`src/rtl/avg_uart_pkg.sv`:
```
// Shared definitions for the averaged-sample UART transmitter.
//
// Contents:
//   t_tx_state   transmitter FSM states. PARITY exists only when
//                AVG_UART_TX_PARITY_EN is defined.
//   SAMPLE_W     width of one averaged sample (10)
//   BYTE_W       width of one UART payload byte (8)
//   BYTE_A_MARK  upper five bits of byte A. Its MSB set lets a receiver
//                tell byte A from byte B, whose MSB is always 0.
//   byte_a/b     split a sample into its two line bytes
//
// Configuration macro: AVG_UART_TX_PARITY_EN
package avg_uart_pkg;

  localparam int SAMPLE_W = 10;
  localparam int BYTE_W   = 8;

  localparam logic [4:0] BYTE_A_MARK = 5'b10000;

  typedef enum logic [2:0] {
    IDLE,
    START,
    DATA,
`ifdef AVG_UART_TX_PARITY_EN
    PARITY,
`endif
    STOP
  } t_tx_state;

  // Byte A carries sample bits [9:7] under the marker.
  function automatic logic [BYTE_W-1:0] byte_a(input logic [2:0] hi);
    return {BYTE_A_MARK, hi};
  endfunction

  // Byte B carries sample bits [6:0]. Its MSB is always clear.
  function automatic logic [BYTE_W-1:0] byte_b(input logic [6:0] lo);
    return {1'b0, lo};
  endfunction

endpackage

```
`src/rtl/avg_uart_tx_fifo.sv`:
```
// sample_fifo: a small synchronous FIFO that buffers averaged samples
// ahead of the UART serialiser.
//
// Ports:
//   clk, rst_n  clock; asynchronous active-low reset that empties the FIFO
//   push        write request. It is accepted when the FIFO is not full,
//               or when a pop happens in the same cycle.
//   pop         read request; ignored while the FIFO is empty
//   wr_data     data to write
//   rd_data     head of the FIFO. It is valid while empty is low.
//   full        high when the FIFO holds 1<<DEPTH_LOG2 entries
//   empty       high when the FIFO holds no entries
//   level       current occupancy, 0 .. 1<<DEPTH_LOG2
module sample_fifo #(
  parameter int WIDTH      = 10,
  parameter int DEPTH_LOG2 = 2
) (
  input  logic                  clk,
  input  logic                  rst_n,
  input  logic                  push,
  input  logic                  pop,
  input  logic [WIDTH-1:0]      wr_data,
  output logic [WIDTH-1:0]      rd_data,
  output logic                  full,
  output logic                  empty,
  output logic [DEPTH_LOG2:0]   level
);

  localparam int                    DEPTH      = 1 << DEPTH_LOG2;
  localparam logic [DEPTH_LOG2:0]   FULL_LEVEL = (DEPTH_LOG2+1)'(DEPTH);
  localparam logic [DEPTH_LOG2:0]   CNT_ONE    = (DEPTH_LOG2+1)'(1);
  localparam logic [DEPTH_LOG2-1:0] PTR_ONE    = DEPTH_LOG2'(1);

  logic [WIDTH-1:0]      mem [DEPTH];
  logic [DEPTH_LOG2-1:0] wr_ptr;
  logic [DEPTH_LOG2-1:0] rd_ptr;
  logic [DEPTH_LOG2:0]   count;
  logic                  do_push;
  logic                  do_pop;

  assign full    = (count == FULL_LEVEL);
  assign empty   = (count == '0);
  assign level   = count;
  assign rd_data = mem[rd_ptr];

  // A pop in the same cycle frees the head slot, so a push to a full
  // FIFO can still land.
  assign do_pop  = pop && !empty;
  assign do_push = push && (!full || do_pop);

  // Pointers wrap modulo the depth; count decides full and empty.
  always_ff @(posedge clk or negedge rst_n) begin
    if (!rst_n) begin
      wr_ptr <= '0;
      rd_ptr <= '0;
      count  <= '0;
    end else begin
      if (do_push) wr_ptr <= wr_ptr + PTR_ONE;
      if (do_pop)  rd_ptr <= rd_ptr + PTR_ONE;
      case ({do_push, do_pop})
        2'b10:   count <= count + CNT_ONE;
        2'b01:   count <= count - CNT_ONE;
        default: count <= count;
      endcase
    end
  end

  // The storage has no reset. Entries are only read after they are written.
  always_ff @(posedge clk) begin
    if (do_push) mem[wr_ptr] <= wr_data;
  end

endmodule

```
`src/rtl/avg_uart_tx.sv`:
```
// avg_uart_tx: buffers 10-bit moving-average samples and sends each one as
// two bytes on an 8N1 UART line.
//   Byte A = {1,0000,d[9:7]}; byte B = {0,d[6:0]}.
//   Byte B follows byte A with no idle gap.
//
// Parameters:
//   CLKS_PER_BIT     clock cycles per UART bit (>= 2)
//   FIFO_DEPTH_LOG2  log2 of the sample FIFO depth
//
// Ports:
//   clk           system clock
//   rst_n         asynchronous active-low reset
//   ena           block enable. While low, strobes are ignored and no new
//                 sample starts. A sample already in flight still finishes.
//   data_i        averaged sample
//   strobe_i      one-cycle pulse that marks data_i as valid
//   tx_o          UART line, registered, idle high
//   busy_o        high while a sample is being serialised
//   overflow_o    sticky flag. Set when a strobe is dropped because the FIFO
//                 is full. Cleared only by reset.
//   fifo_level_o  FIFO occupancy
//
// Configuration macro: AVG_UART_TX_PARITY_EN inserts an even-parity bit
// between the data bits and the stop bit.
module avg_uart_tx
  import avg_uart_pkg::*;
#(
  parameter int CLKS_PER_BIT    = 16,
  parameter int FIFO_DEPTH_LOG2 = 2
) (
  input  logic                     clk,
  input  logic                     rst_n,
  input  logic                     ena,
  input  logic [SAMPLE_W-1:0]      data_i,
  input  logic                     strobe_i,
  output logic                     tx_o,
  output logic                     busy_o,
  output logic                     overflow_o,
  output logic [FIFO_DEPTH_LOG2:0] fifo_level_o
);

  localparam int              CNT_W    = $clog2(CLKS_PER_BIT);
  localparam logic [CNT_W-1:0] CNT_MAX = CNT_W'(CLKS_PER_BIT - 1);
  localparam logic [CNT_W-1:0] CNT_ONE = CNT_W'(1);
  localparam logic             SEL_A   = 1'b0;
  localparam logic             SEL_B   = 1'b1;

  t_tx_state           state, state_next;
  logic [CNT_W-1:0]    cnt, cnt_next;
  logic [2:0]          bit_idx, bit_idx_next;
  logic                byte_sel, byte_sel_next;
  logic [BYTE_W-1:0]   shift, shift_next;
  logic [6:0]          sample_lo, sample_lo_next;
  logic                line;
  logic                bit_end;
  logic                pop;
  logic                push;
  logic                fifo_full;
  logic                fifo_empty;
  logic [SAMPLE_W-1:0] fifo_data;

  assign push = strobe_i && ena;

  sample_fifo #(
    .WIDTH      (SAMPLE_W),
    .DEPTH_LOG2 (FIFO_DEPTH_LOG2)
  ) u_fifo (
    .clk     (clk),
    .rst_n   (rst_n),
    .push    (push),
    .pop     (pop),
    .wr_data (data_i),
    .rd_data (fifo_data),
    .full    (fifo_full),
    .empty   (fifo_empty),
    .level   (fifo_level_o)
  );

  assign busy_o  = (state != IDLE);
  assign bit_end = (cnt == CNT_MAX);

  always_comb begin
    state_next     = state;
    cnt_next       = cnt;
    bit_idx_next   = bit_idx;
    byte_sel_next  = byte_sel;
    shift_next     = shift;
    sample_lo_next = sample_lo;
    pop            = 1'b0;
    line           = 1'b1;

    // The baud counter runs only while a frame is active. It is always
    // back at zero when the FSM returns to IDLE.
    if (state != IDLE) begin
      cnt_next = bit_end ? '0 : cnt + CNT_ONE;
    end

    case (state)
      IDLE: begin
        if (!fifo_empty && ena) begin
          pop            = 1'b1;
          sample_lo_next = fifo_data[6:0];
          shift_next     = byte_a(fifo_data[9:7]);
          byte_sel_next  = SEL_A;
          state_next     = START;
        end
      end
      START: begin
        line = 1'b0;
        if (bit_end) begin
          bit_idx_next = 3'd0;
          state_next   = DATA;
        end
      end
      DATA: begin
        line = shift[bit_idx];
        if (bit_end) begin
          if (bit_idx == 3'd7) begin
`ifdef AVG_UART_TX_PARITY_EN
            state_next = PARITY;
`else
            state_next = STOP;
`endif
          end else begin
            bit_idx_next = bit_idx + 3'd1;
          end
        end
      end
`ifdef AVG_UART_TX_PARITY_EN
      PARITY: begin
        line = ^shift;
        if (bit_end) state_next = STOP;
      end
`endif
      STOP: begin
        line = 1'b1;
        if (bit_end) begin
          if (byte_sel == SEL_A) begin
            // Byte B starts straight after byte A's stop bit, with no gap.
            byte_sel_next = SEL_B;
            shift_next    = byte_b(sample_lo);
            state_next    = START;
          end else begin
            state_next = IDLE;
          end
        end
      end
      default: state_next = IDLE;
    endcase
  end

  // Control registers. tx_o is registered from the current state, so the
  // line trails the FSM by one cycle and cannot glitch low after a reset.
  always_ff @(posedge clk or negedge rst_n) begin
    if (!rst_n) begin
      state      <= IDLE;
      cnt        <= '0;
      bit_idx    <= 3'd0;
      byte_sel   <= SEL_A;
      tx_o       <= 1'b1;
      overflow_o <= 1'b0;
    end else begin
      state    <= state_next;
      cnt      <= cnt_next;
      bit_idx  <= bit_idx_next;
      byte_sel <= byte_sel_next;
      tx_o     <= line;
      if (strobe_i && ena && fifo_full && !pop) overflow_o <= 1'b1;
    end
  end

  // Data registers. They are only read after IDLE loads them, so they need
  // no reset.
  always_ff @(posedge clk) begin
    shift     <= shift_next;
    sample_lo <= sample_lo_next;
  end

endmodule

```
`config.mk`:
```
export PLATFORM = ihp-sg13g2
export DESIGN_NAME = avg_uart_tx
export DESIGN_NICKNAME = d
export VERILOG_FILES = /design/src/rtl/avg_uart_pkg.sv /design/src/rtl/avg_uart_tx_fifo.sv /design/src/rtl/avg_uart_tx.sv
export SDC_FILE = /design/constraint.sdc
export NUM_CORES = 1
export LEC_CHECK = 0
export BUFFER_PORTS_ARGS = -buffer_cell sg13g2_buf_1
export CAP_MARGIN = 25
export CORE_UTILIZATION = 40
export DETAILED_ROUTE_END_ITERATION = 10
export GPL_TIMING_DRIVEN = 1
export SYNTH_ARGS = -nofsm -noshare
export SYNTH_HDL_FRONTEND = slang
export SYNTH_SLANG_ARGS = --single-unit
```
`constraint.sdc`:
```
create_clock -name clk -period 1.2 [get_ports clk]
set_input_delay 0.06 -clock clk [delete_from_list [all_inputs] [get_ports clk]]
set_output_delay 0.06 -clock clk [all_outputs]
set_load 0.03 [all_outputs]
```
==> flow_summary.ini, run 1 <==
[status]
run_status = finished with violations
failed_checks = fanout limit

[critical_path]
rr_endpoint = shift[0]$_DFFE_PP_
crit_fanout = 4
cp_slowest_stage_delay_ns = 0.19
endpoint_kind = register
crit_chain = nor2_2 > buf_2 > inv_1 > nor3_2 > o21ai_1 > buf_2 > nor4_1 > a21o_1
setup.reg_to_reg.worst_slack_ns = 0.03
worstRegToRegCells = 8
critical_path_required_ns = 1.42
r2r_start = state[1]$_DFFE_PN0P_
critical_path_arrival_ns = 1.38
cp-start-kind = register
cpMostUsedCell = sg13g2_buf_2
critical_path.n_buffers_inverters = 3
worst_path_max_delay_cell = sg13g2_dfrbpq_1
cp_top_delay_family = simple AND/OR/NAND/NOR gates
timing_worst_setup_path_type = register to register

[global_routing]
grt_max_degree = 17
globalRoute.totalOverflow = 0
global_route.usage.total_pct = 5.279
grt_pass1_wl_um = 15340
grt_antenna_before_repair = 0
number_of_global_route_vias_before_repair = 2473

[clock_tree]
root_buffer = sg13g2_buf_4
sink_count = 74
worst_skew_pair.late_latency_ns = 0.33
cts_tree = done
clock_tree.htree_level_count = 4
cts_buffers = 17
cts-root-to-sink-buffers = 2
clk_pin_slew_worst_paths_ns = 0.03

[power_and_ir_drop]
power_density_nw_per_um2 = 976.8
p_total_uw = 7502
power_leakage_uw = 0.5054
peakVddDrop_v = 0.01914

[timing]
report.final.setup_viol = 0
final.setup.tns_ns = 0
worst_clock_skew_ns = 0.002602
worst-slew-pin-transition_ns = 0.2296
post-route-min-period_ns = 1.167
headroom_to_the_max_slew_limit_pct = 90.84
drv_fanout = 1
fin_ws_ns = 0.03302
fmax_mhz = 856.9
timing.final.crit_share_pct = 97.25
drv_slew = 0
hold_viol_final = 0

[logic_synthesis]
yosysMostFrequentCell = sg13g2_dfrbpq_1
post_synth_top_area_share_pct = 58.46
yosys_register_bits = 74
synth.top_cells.by_count = 74 x sg13g2_dfrbpq_1, 56 x sg13g2_mux2_1, 26 x sg13g2_nand2_1
synth.largest_area_cell = sg13g2_dfrbpq_1
share_of_synthesized_area_occupied_by_flip_flops_and_latches_pct = 58.46
synthesis.yosys.warnings = 1
avgSynthCellArea_sq_um = 22.88
synth.area.top_cells = sg13g2_dfrbpq_1 58%, sg13g2_mux2_1 16%, sg13g2_mux4_1 5.5%
synth-main-ff-cell = sg13g2_dfrbpq_1
synthesis.instances = 271
synth.cell_area_sq_um = 6202
synthDistinctLibCells = 28

[cells_and_area]
finalNetCount = 414
antenna_cells_inserted = 0
area.growth.synth_to_final_pct = 23.84
final_layout_size_suffix_gt1_share_pct = 10.65
fin_area_sq_um = 7680

[routing]
via_count = 2312
ant_nets = 0
routed_via_density = 5.598
drt-wirelength-per-cell_um = 22.54
totalWireLength_um = 9310
drt_pre_antenna_iters = 4
initialDrtViolationCount = 76
remaining_drcs = 0

[floorplan]
die_x_um = 159.5
ios = 20
row_count = 32
initial_core_util_pct = 41.40
dieArea_sq_um = 25450
well_tap_count = 0
dieHeight_um = 159.5
core_region_area_sq_um = 14980

[job]
cap_violations = 0

[place]
dp_hpwl_um = 6860
buffer_ports.inserted = 19
routability_cong = 0.4575
placed_cell_area_sq_um = 6942
post-place-ws_ns = 0.007852

[hold_path]
hp-class = input pin to async pin
[power by group]
| group | switching (uW) | total, uW | internal (uW) |
|---|---|---|---|
| sequential | 264 | 4600 | 4340 |
| clock | 689 | 1790 | 1100 |
| combinational | 415 | 1110 | 690 |
| total | 1370 | 7500 | 6130 |
[cells in the final DEF, fill, tap and decap left out, types with 9 or more instances in the layout]
cell type and n:
sg13g2_buf_1 51, sg13g2_buf_2 13, sg13g2_buf_8 20, sg13g2_dfrbpq_1 73
sg13g2_dlygate4sd3_1 10, sg13g2_inv_1 13, sg13g2_mux2_1 56, sg13g2_mux4_1 9
sg13g2_nand2_1 25, sg13g2_nor2_1 10, sg13g2_o21ai_1 12, sg13g2_tiehi 55
[worst reg2reg max path: stages, from the launching register on]
cell	delay, ns
sg13g2_dfrbpq_1	0.19
sg13g2_nor2_2	0.08
sg13g2_buf_2	0.10
sg13g2_inv_1	0.05
sg13g2_nor3_2	0.10
sg13g2_o21ai_1	0.12
sg13g2_buf_2	0.12
sg13g2_nor4_1	0.18
sg13g2_a21o_1	0.11
[flip-flops by register name, indices dropped and copies added, names as in the netlist]
| register | count |
|---|---|
| shift | 8 |
| u_fifo.rd_ptr | 2 |
| tx_o | 1 |
| overflow_o | 1 |
| sample_lo | 7 |
| u_fifo.level | 3 |
| cnt | 4 |
| bit_idx | 3 |
| state | 2 |
| u_fifo.mem | 40 |
| u_fifo.wr_ptr | 2 |
| byte_sel | 1 |
[logic make-up after synthesis]
group / after synthesis / synth area share (%)
compound gates: 27 / 4.389
xor+xnor: 10 / 2.341
buf+inv: 21 / 2.545
flops: 74 / 58.46
mux: 65 / 21.91
other cells: 1 / 0.1170
simple gates: 73 / 10.24
[worst max-delay path by stage]
stage                     cells after the start                        start                    endpoint
after floorplan                               6  u_fifo.level[0]$_DFFE_PN0P_  u_fifo.mem[3][7]$_DFFE_PP_
after global placement                        6  u_fifo.level[0]$_DFFE_PN0P_      shift[4]$_SDFFCE_PN0P_
after detailed placement                      6  u_fifo.level[1]$_DFFE_PN0P_      shift[5]$_SDFFCE_PN0P_
after CTS                                     6         state[1]$_DFFE_PN0P_  u_fifo.mem[2][5]$_DFFE_PP_
after global routing                          8         state[1]$_DFFE_PN0P_          shift[0]$_DFFE_PP_
final                                         8         state[1]$_DFFE_PN0P_          shift[0]$_DFFE_PP_
[what timing repair did]
action / 4_1_cts / 5_1_grt
hold endpoints to repair: 40 / 0
hold buffers: 10 / 0
resized for setup: 1 / 8
setup buffers: 0 / 6
pin swaps: 1 / 5
gates cloned: 0 / 0
endpoints found under the setup margin: 5 / 41
[final cells by class]
| class | count | area (sq um) |
|---|---|---|
| Fill cell | 817 | 7299 |
| Timing Repair Buffer | 70 | 694.9 |
| Inverter | 7 | 38.10 |
| Sequential cell | 74 | 3627 |
| Clock inverter | 6 | 32.66 |
| Multi-Input combinational cell | 175 | 2431 |
| Clock buffer | 26 | 457.2 |
| Tie cell | 55 | 399.2 |
[layer usage]
metal   global-route usage, %  up-vias  routed length [um]
Metal5                      0        -                   0
Metal4                      0        0                  37
Metal2                  13.26     1046                5225
Metal1                      -     1255                   -
Metal3                  8.422       11                4047
[per-stage QoR]
stage | utilization (%) | hold WS (ns) | instances
finish | 51.27 | 0.04557 | 413
global route | 51.27 | 0.05444 | 413
CTS | 50.71 | 0.03667 | 407
detailed placement | 46.34 | 0.2750 | 365
global placement | 46.34 | 0.2715 | 365
floorplan | - | 0.1570 | 325
No activity file was read; power rests on OpenSTA's default activity.
==> inputs of run 2 (changes only) <==
--- a/config.mk
+++ b/config.mk
@@ -10,6 +10,8 @@
 export CORE_UTILIZATION = 40
 export DETAILED_ROUTE_END_ITERATION = 10
 export GPL_TIMING_DRIVEN = 1
+export REMOVE_ABC_BUFFERS = 1
+export SKIP_CTS_REPAIR_TIMING = 1
 export SYNTH_ARGS = -nofsm -noshare
 export SYNTH_HDL_FRONTEND = slang
 export SYNTH_SLANG_ARGS = --single-unit
==> flow_summary.ini, run 2 (synthesized netlist as in run 1, its figures left out) <==
[status]
run_status = finished with violations
failed_checks = fanout limit

[global_routing]
number_of_global_route_vias_before_repair = 2412
grt_pass1_wl_um = 15260
grt_max_degree = 17
global_route.usage.total_pct = 5.264
globalRoute.totalOverflow = 0
grt_antenna_before_repair = 0

[clock_tree]
cts_buffers = 17
cts_tree = done
root_buffer = sg13g2_buf_4
sink_count = 74
worst_skew_pair.late_latency_ns = 0.33
clk_pin_slew_worst_paths_ns = 0.03
clock_tree.htree_level_count = 4
cts-root-to-sink-buffers = 2

[cells_and_area]
finalNetCount = 411
layout.cells.most_common = sg13g2_dfrbpq_1
antenna_cells_inserted = 0
fillerInstances = 831
biggestRegsByFlops = u_fifo.mem: 40 flops, shift: 8 flops, sample_lo: 7 flops
final_layout_size_suffix_gt1_share_pct = 9.476
post_layout_nonfiller_instances = 401
largest_register_ffs = 40
post-route-util_pct = 50.62
area.growth.synth_to_final_pct = 22.26
highest_count_cells_in_the_layout_ignoring_fill_and_taps = 74 x sg13g2_dfrbpq_1, 56 x sg13g2_mux2_1, 55 x sg13g2_tiehi
largest-register = u_fifo.mem

[floorplan]
die_x_um = 159.5
core_region_area_sq_um = 14980
well_tap_count = 0
row_count = 32
dieArea_sq_um = 25450
ios = 20
dieHeight_um = 159.5
initial_core_util_pct = 41.40

[timing]
fin_ws_ns = 0.06890
fmax_mhz = 884.1
headroom_to_the_max_slew_limit_pct = 90.70
report.final.setup_viol = 0
final.setup.tns_ns = 0
post-route-min-period_ns = 1.131
worst_clock_skew_ns = 0.003976
drv_fanout = 1
timing.final.crit_share_pct = 94.26
worst-slew-pin-transition_ns = 0.2332
drv_slew = 0
hold_viol_final = 0

[routing]
via_count = 2273
metal4RoutedLength_um = 147
remaining_drcs = 0
totalWireLength_um = 9056
initialDrtViolationCount = 76
routed_via_density = 5.668
drt-wirelength-per-cell_um = 22.58
length_of_routed_metal3_wiring_um = 3885
post_route_metal2_wirelength_um = 5021
drt_pre_antenna_iters = 6
ant_nets = 0

[place]
buffer_ports.inserted = 19
routability_cong = 0.4555
post-place-ws_ns = 0.05333
dp_hpwl_um = 6732
placed_cells = 364

[power_and_ir_drop]
power.share.sequential_pct = 62.5
peakVddDrop_v = 0.01154
p_sw_share_pct = 17.97
power_leakage_uw = 0.5079
power_density_nw_per_um2 = 971.4
p_sw_uw = 1324
clock_power_share_pct = 22.7
pwr-share-comb_pct = 14.8
p_total_uw = 7366
intPower_uw = 6041

[critical_path]
timing_worst_setup_path_type = register to register
critical_path_arrival_ns = 1.34
crit_fanout = 8
critical_path_required_ns = 1.41
worstRegToRegCells = 6
cp-start-kind = register
endpoint_kind = register

[hold_path]
hold_depth = 5
hp-class = input pin to register

[job]
cap_violations = 0
run 2: worst paths after layout:
check | start | to | slack (ns)
hold reg to reg | shift[6]$_SDFFCE_PN0P_ | shift[6]$_SDFFCE_PN0P_ | 0.28
setup / recovery | state[1]$_DFFE_PN0P_ | u_fifo.mem[3][9]$_DFFE_PP_ | 0.07
min in group asynchronous | rst_n | overflow_o$_DFFE_PN0P_ | 0.35
setup reg to reg | state[1]$_DFFE_PN0P_ | u_fifo.mem[3][9]$_DFFE_PP_ | 0.07
hold / removal | strobe_i | u_fifo.level[0]$_DFFE_PN0P_ | 0.06
max in group asynchronous | rst_n | byte_sel$_DFFE_PN0P_ | 0.55
run 2: critical path, cell delays in order, from the launching register on:
cell and delay [ns]:
sg13g2_dfrbpq_1 0.18, sg13g2_nor2_2 0.09, sg13g2_nand2_1 0.09, sg13g2_a21oi_2 0.14, sg13g2_and4_2 0.25, sg13g2_buf_8 0.11
sg13g2_mux2_1 0.16
run 2: final cells by class:
type | count | area [sq um] | area share [%]
Inverter | 7 | 38.10 | 0.5025
Multi-Input combinational cell | 175 | 2437 | 32.14
Clock buffer | 17 | 391.9 | 5.169
Clock inverter | 6 | 32.66 | 0.4307
Timing Repair Buffer | 67 | 658.6 | 8.686
Tie cell | 55 | 399.2 | 5.264
Sequential cell | 74 | 3625 | 47.81
run 2: power groups by stage:
stage / Combinational [uW] / Sequential, uW / Clock, uW
6_report: 1090 / 4610 / 1670
5_1_grt: 1210 / 4680 / 1820
4_1_cts: 1060 / 4610 / 1710
3_5_place_dp: 1050 / 4650 / 0
3_3_place_gp: 1030 / 4630 / 0
2_1_floorplan: 750 / 4620 / 0
run 2: metrics by stage:
step	area, sq um	hold slack (ns)
global placement	6920	0.2714
detailed placement	6920	0.2732
floorplan	6474	0.1570
CTS	7345	-0.05950
global route	7582	0.06024
finish	7582	0.06225
run 2: metal layers:
layer	part of all wire, %	track usage [%]
Metal3	43	7.990
Metal4	1.6	0
Metal5	0.022	0
Metal2	55	13.75
==> inputs of run 3 (changes only) <==
--- a/config.mk
+++ b/config.mk
@@ -7,9 +7,10 @@
 export LEC_CHECK = 0
 export BUFFER_PORTS_ARGS = -buffer_cell sg13g2_buf_1
 export CAP_MARGIN = 25
-export CORE_UTILIZATION = 40
+export CORE_UTILIZATION = 54
 export DETAILED_ROUTE_END_ITERATION = 10
 export GPL_TIMING_DRIVEN = 1
+export PLACE_DENSITY = 0.78
 export REMOVE_ABC_BUFFERS = 1
 export SKIP_CTS_REPAIR_TIMING = 1
 export SYNTH_ARGS = -nofsm -noshare
==> flow_summary.ini, run 3 (synthesized netlist as in run 1, its figures left out) <==
[status]
run_status = finished with violations
failed_checks = fanout limit

[global_routing]
grt_pass1_wl_um = 14880
global_route.usage.total_pct = 6.742
number_of_global_route_vias_before_repair = 2342
grt_max_degree = 17
globalRoute.totalOverflow = 0
grt_antenna_before_repair = 0

[routing]
drt_pre_antenna_iters = 4
ant_nets = 0
initialDrtViolationCount = 140
totalWireLength_um = 8962
routed_via_density = 5.578
via_count = 2231
remaining_drcs = 0
drt-wirelength-per-cell_um = 22.41

[floorplan]
die_x_um = 142.2
row_count = 27
dieArea_sq_um = 20210
core_region_area_sq_um = 10880
initial_core_util_pct = 57.02
ios = 20
dieHeight_um = 142.2
well_tap_count = 0

[power_and_ir_drop]
intPower_uw = 6035
pwr-share-comb_pct = 14.7
p_sw_uw = 1308
clock_power_share_pct = 22.5
power.share.sequential_pct = 62.8
power_leakage_uw = 0.2589
p_sw_share_pct = 17.81
power_density_nw_per_um2 = 968.3
peakVddDrop_v = 0.005513

[place]
buffer_ports.inserted = 19
post-place-ws_ns = 0.01670
placed_cell_area_sq_um = 6882
dp_hpwl_um = 6699
routability_cong = 0.4607

[critical_path]
rr_endpoint = u_fifo.mem[3][2]$_DFFE_PP_
cp-start-kind = register
setup.reg_to_reg.worst_slack_ns = 0.08
critical_path_required_ns = 1.42
critical_path_arrival_ns = 1.33
worst_path_max_delay_cell = sg13g2_and4_1
critical_path.startpoint = state[1]$_DFFE_PN0P_
endpoint_kind = register
cp_top_delay_family = simple AND/OR/NAND/NOR gates
critical_path.n_buffers_inverters = 1
cp_slowest_stage_delay_ns = 0.21
timing_worst_setup_path_type = register to register
r2r_start = state[1]$_DFFE_PN0P_
worstRegToRegCells = 6
crit_chain = nor2_2 > nand2_1 > a21oi_2 > and4_1 > buf_4 > mux2_1
crit_fanout = 7

[timing]
report.final.setup_viol = 0
fin_hold_ws_ns = 0.01037
drv_fanout = 1
timing.final.crit_share_pct = 93.18
fin_ws_ns = 0.08178
worst-slew-pin-transition_ns = 0.2343
worst_clock_skew_ns = 0.005044
fmax_mhz = 894.3
post-route-min-period_ns = 1.118
headroom_to_the_max_slew_limit_pct = 90.66
hold_viol_final = 0
drv_slew = 0

[cells_and_area]
largest_register_ffs = 40
post-route-util_pct = 69.74
highest_count_cells_in_the_layout_ignoring_fill_and_taps = 73 x sg13g2_dfrbpq_1, 56 x sg13g2_mux2_1, 55 x sg13g2_tiehi
biggestRegsByFlops = u_fifo.mem: 40 flops, shift: 8 flops, sample_lo: 7 flops
largest-register = u_fifo.mem
antenna_cells_inserted = 0
finalNetCount = 410
final_layout_size_suffix_gt1_share_pct = 9.250
layout.cells.most_common = sg13g2_dfrbpq_1
area.growth.synth_to_final_pct = 22.29
fin_area_sq_um = 7584

[clock_tree]
cts_buffers = 17
clk_pin_slew_worst_paths_ns = 0.03
sink_count = 74
worst_skew_pair.late_latency_ns = 0.33
root_buffer = sg13g2_buf_4
cts_tree = done
clock_tree.htree_level_count = 4
cts-root-to-sink-buffers = 2

[job]
cap_violations = 0

[hold_path]
hp-class = input pin to async pin
==> run 3: worst max path at each step <==
| stage | to | slack, ns | cells after the start |
|---|---|---|---|
| detailed placement | shift[2]$_DFFE_PP_ | 0.02 | 5 |
| global placement | shift[4]$_SDFFCE_PN0P_ | 0.05 | 6 |
| CTS | shift[2]$_DFFE_PP_ | -0.003 | 5 |
| floorplan | shift[0]$_DFFE_PP_ | -0.48 | 6 |
| finish | u_fifo.mem[3][2]$_DFFE_PP_ | 0.08 | 6 |
| global route | u_fifo.mem[2][3]$_DFFE_PP_ | -0.01 | 6 |
==> run 3: metrics by stage <==
stage / total power, uW / TNS, ns / cells
2_1_floorplan: 5370 / -12.56 / 311
3_3_place_gp: 5648 / 0 / 363
3_5_place_dp: 5689 / 0 / 363
4_1_cts: 7353 / -0.003214 / 386
5_1_grt: 7668 / -0.01893 / 400
6_report: 7343 / 0 / 400
==> run 3: power by group through the flow <==
stage               logic (uW)  registers, uW  clock network (uW)
floorplan                  750           4620                   0
global placement          1010           4640                   0
detailed placement        1040           4650                   0
CTS                       1050           4620                1690
global route              1190           4680                1800
finish                    1080           4610                1650
==> run 3: worst register-to-register path: cells and delay by family (launching register included) <==
family	cells	stage delay, ns
multiplexers	1	0.17
AO/OA/AOI/OAI	1	0.15
AND/OR/NAND/NOR	3	0.38
buffers and inverters	1	0.14
flip-flops	1	0.18
==> run 3: layer usage <==
metal   vias up  global-route usage, %  wire [um]
Metal5        -                      0          0
Metal2      965                  17.79       5063
Metal4        0                      0        208
Metal1     1236                      -          -
Metal3       30                  10.07       3690
==> run 3: layout make-up <==
| cell class | count | area, sq um |
|---|---|---|
| clock inverters | 6 | 32.66 |
| fillers | 472 | 3291 |
| clock buffers | 17 | 391.9 |
| tie cells | 55 | 399.2 |
| repair buffers | 66 | 642.3 |
| inverters | 7 | 38.10 |
| multi-input cells | 175 | 2453 |
| flip-flops and latches | 74 | 3627 |
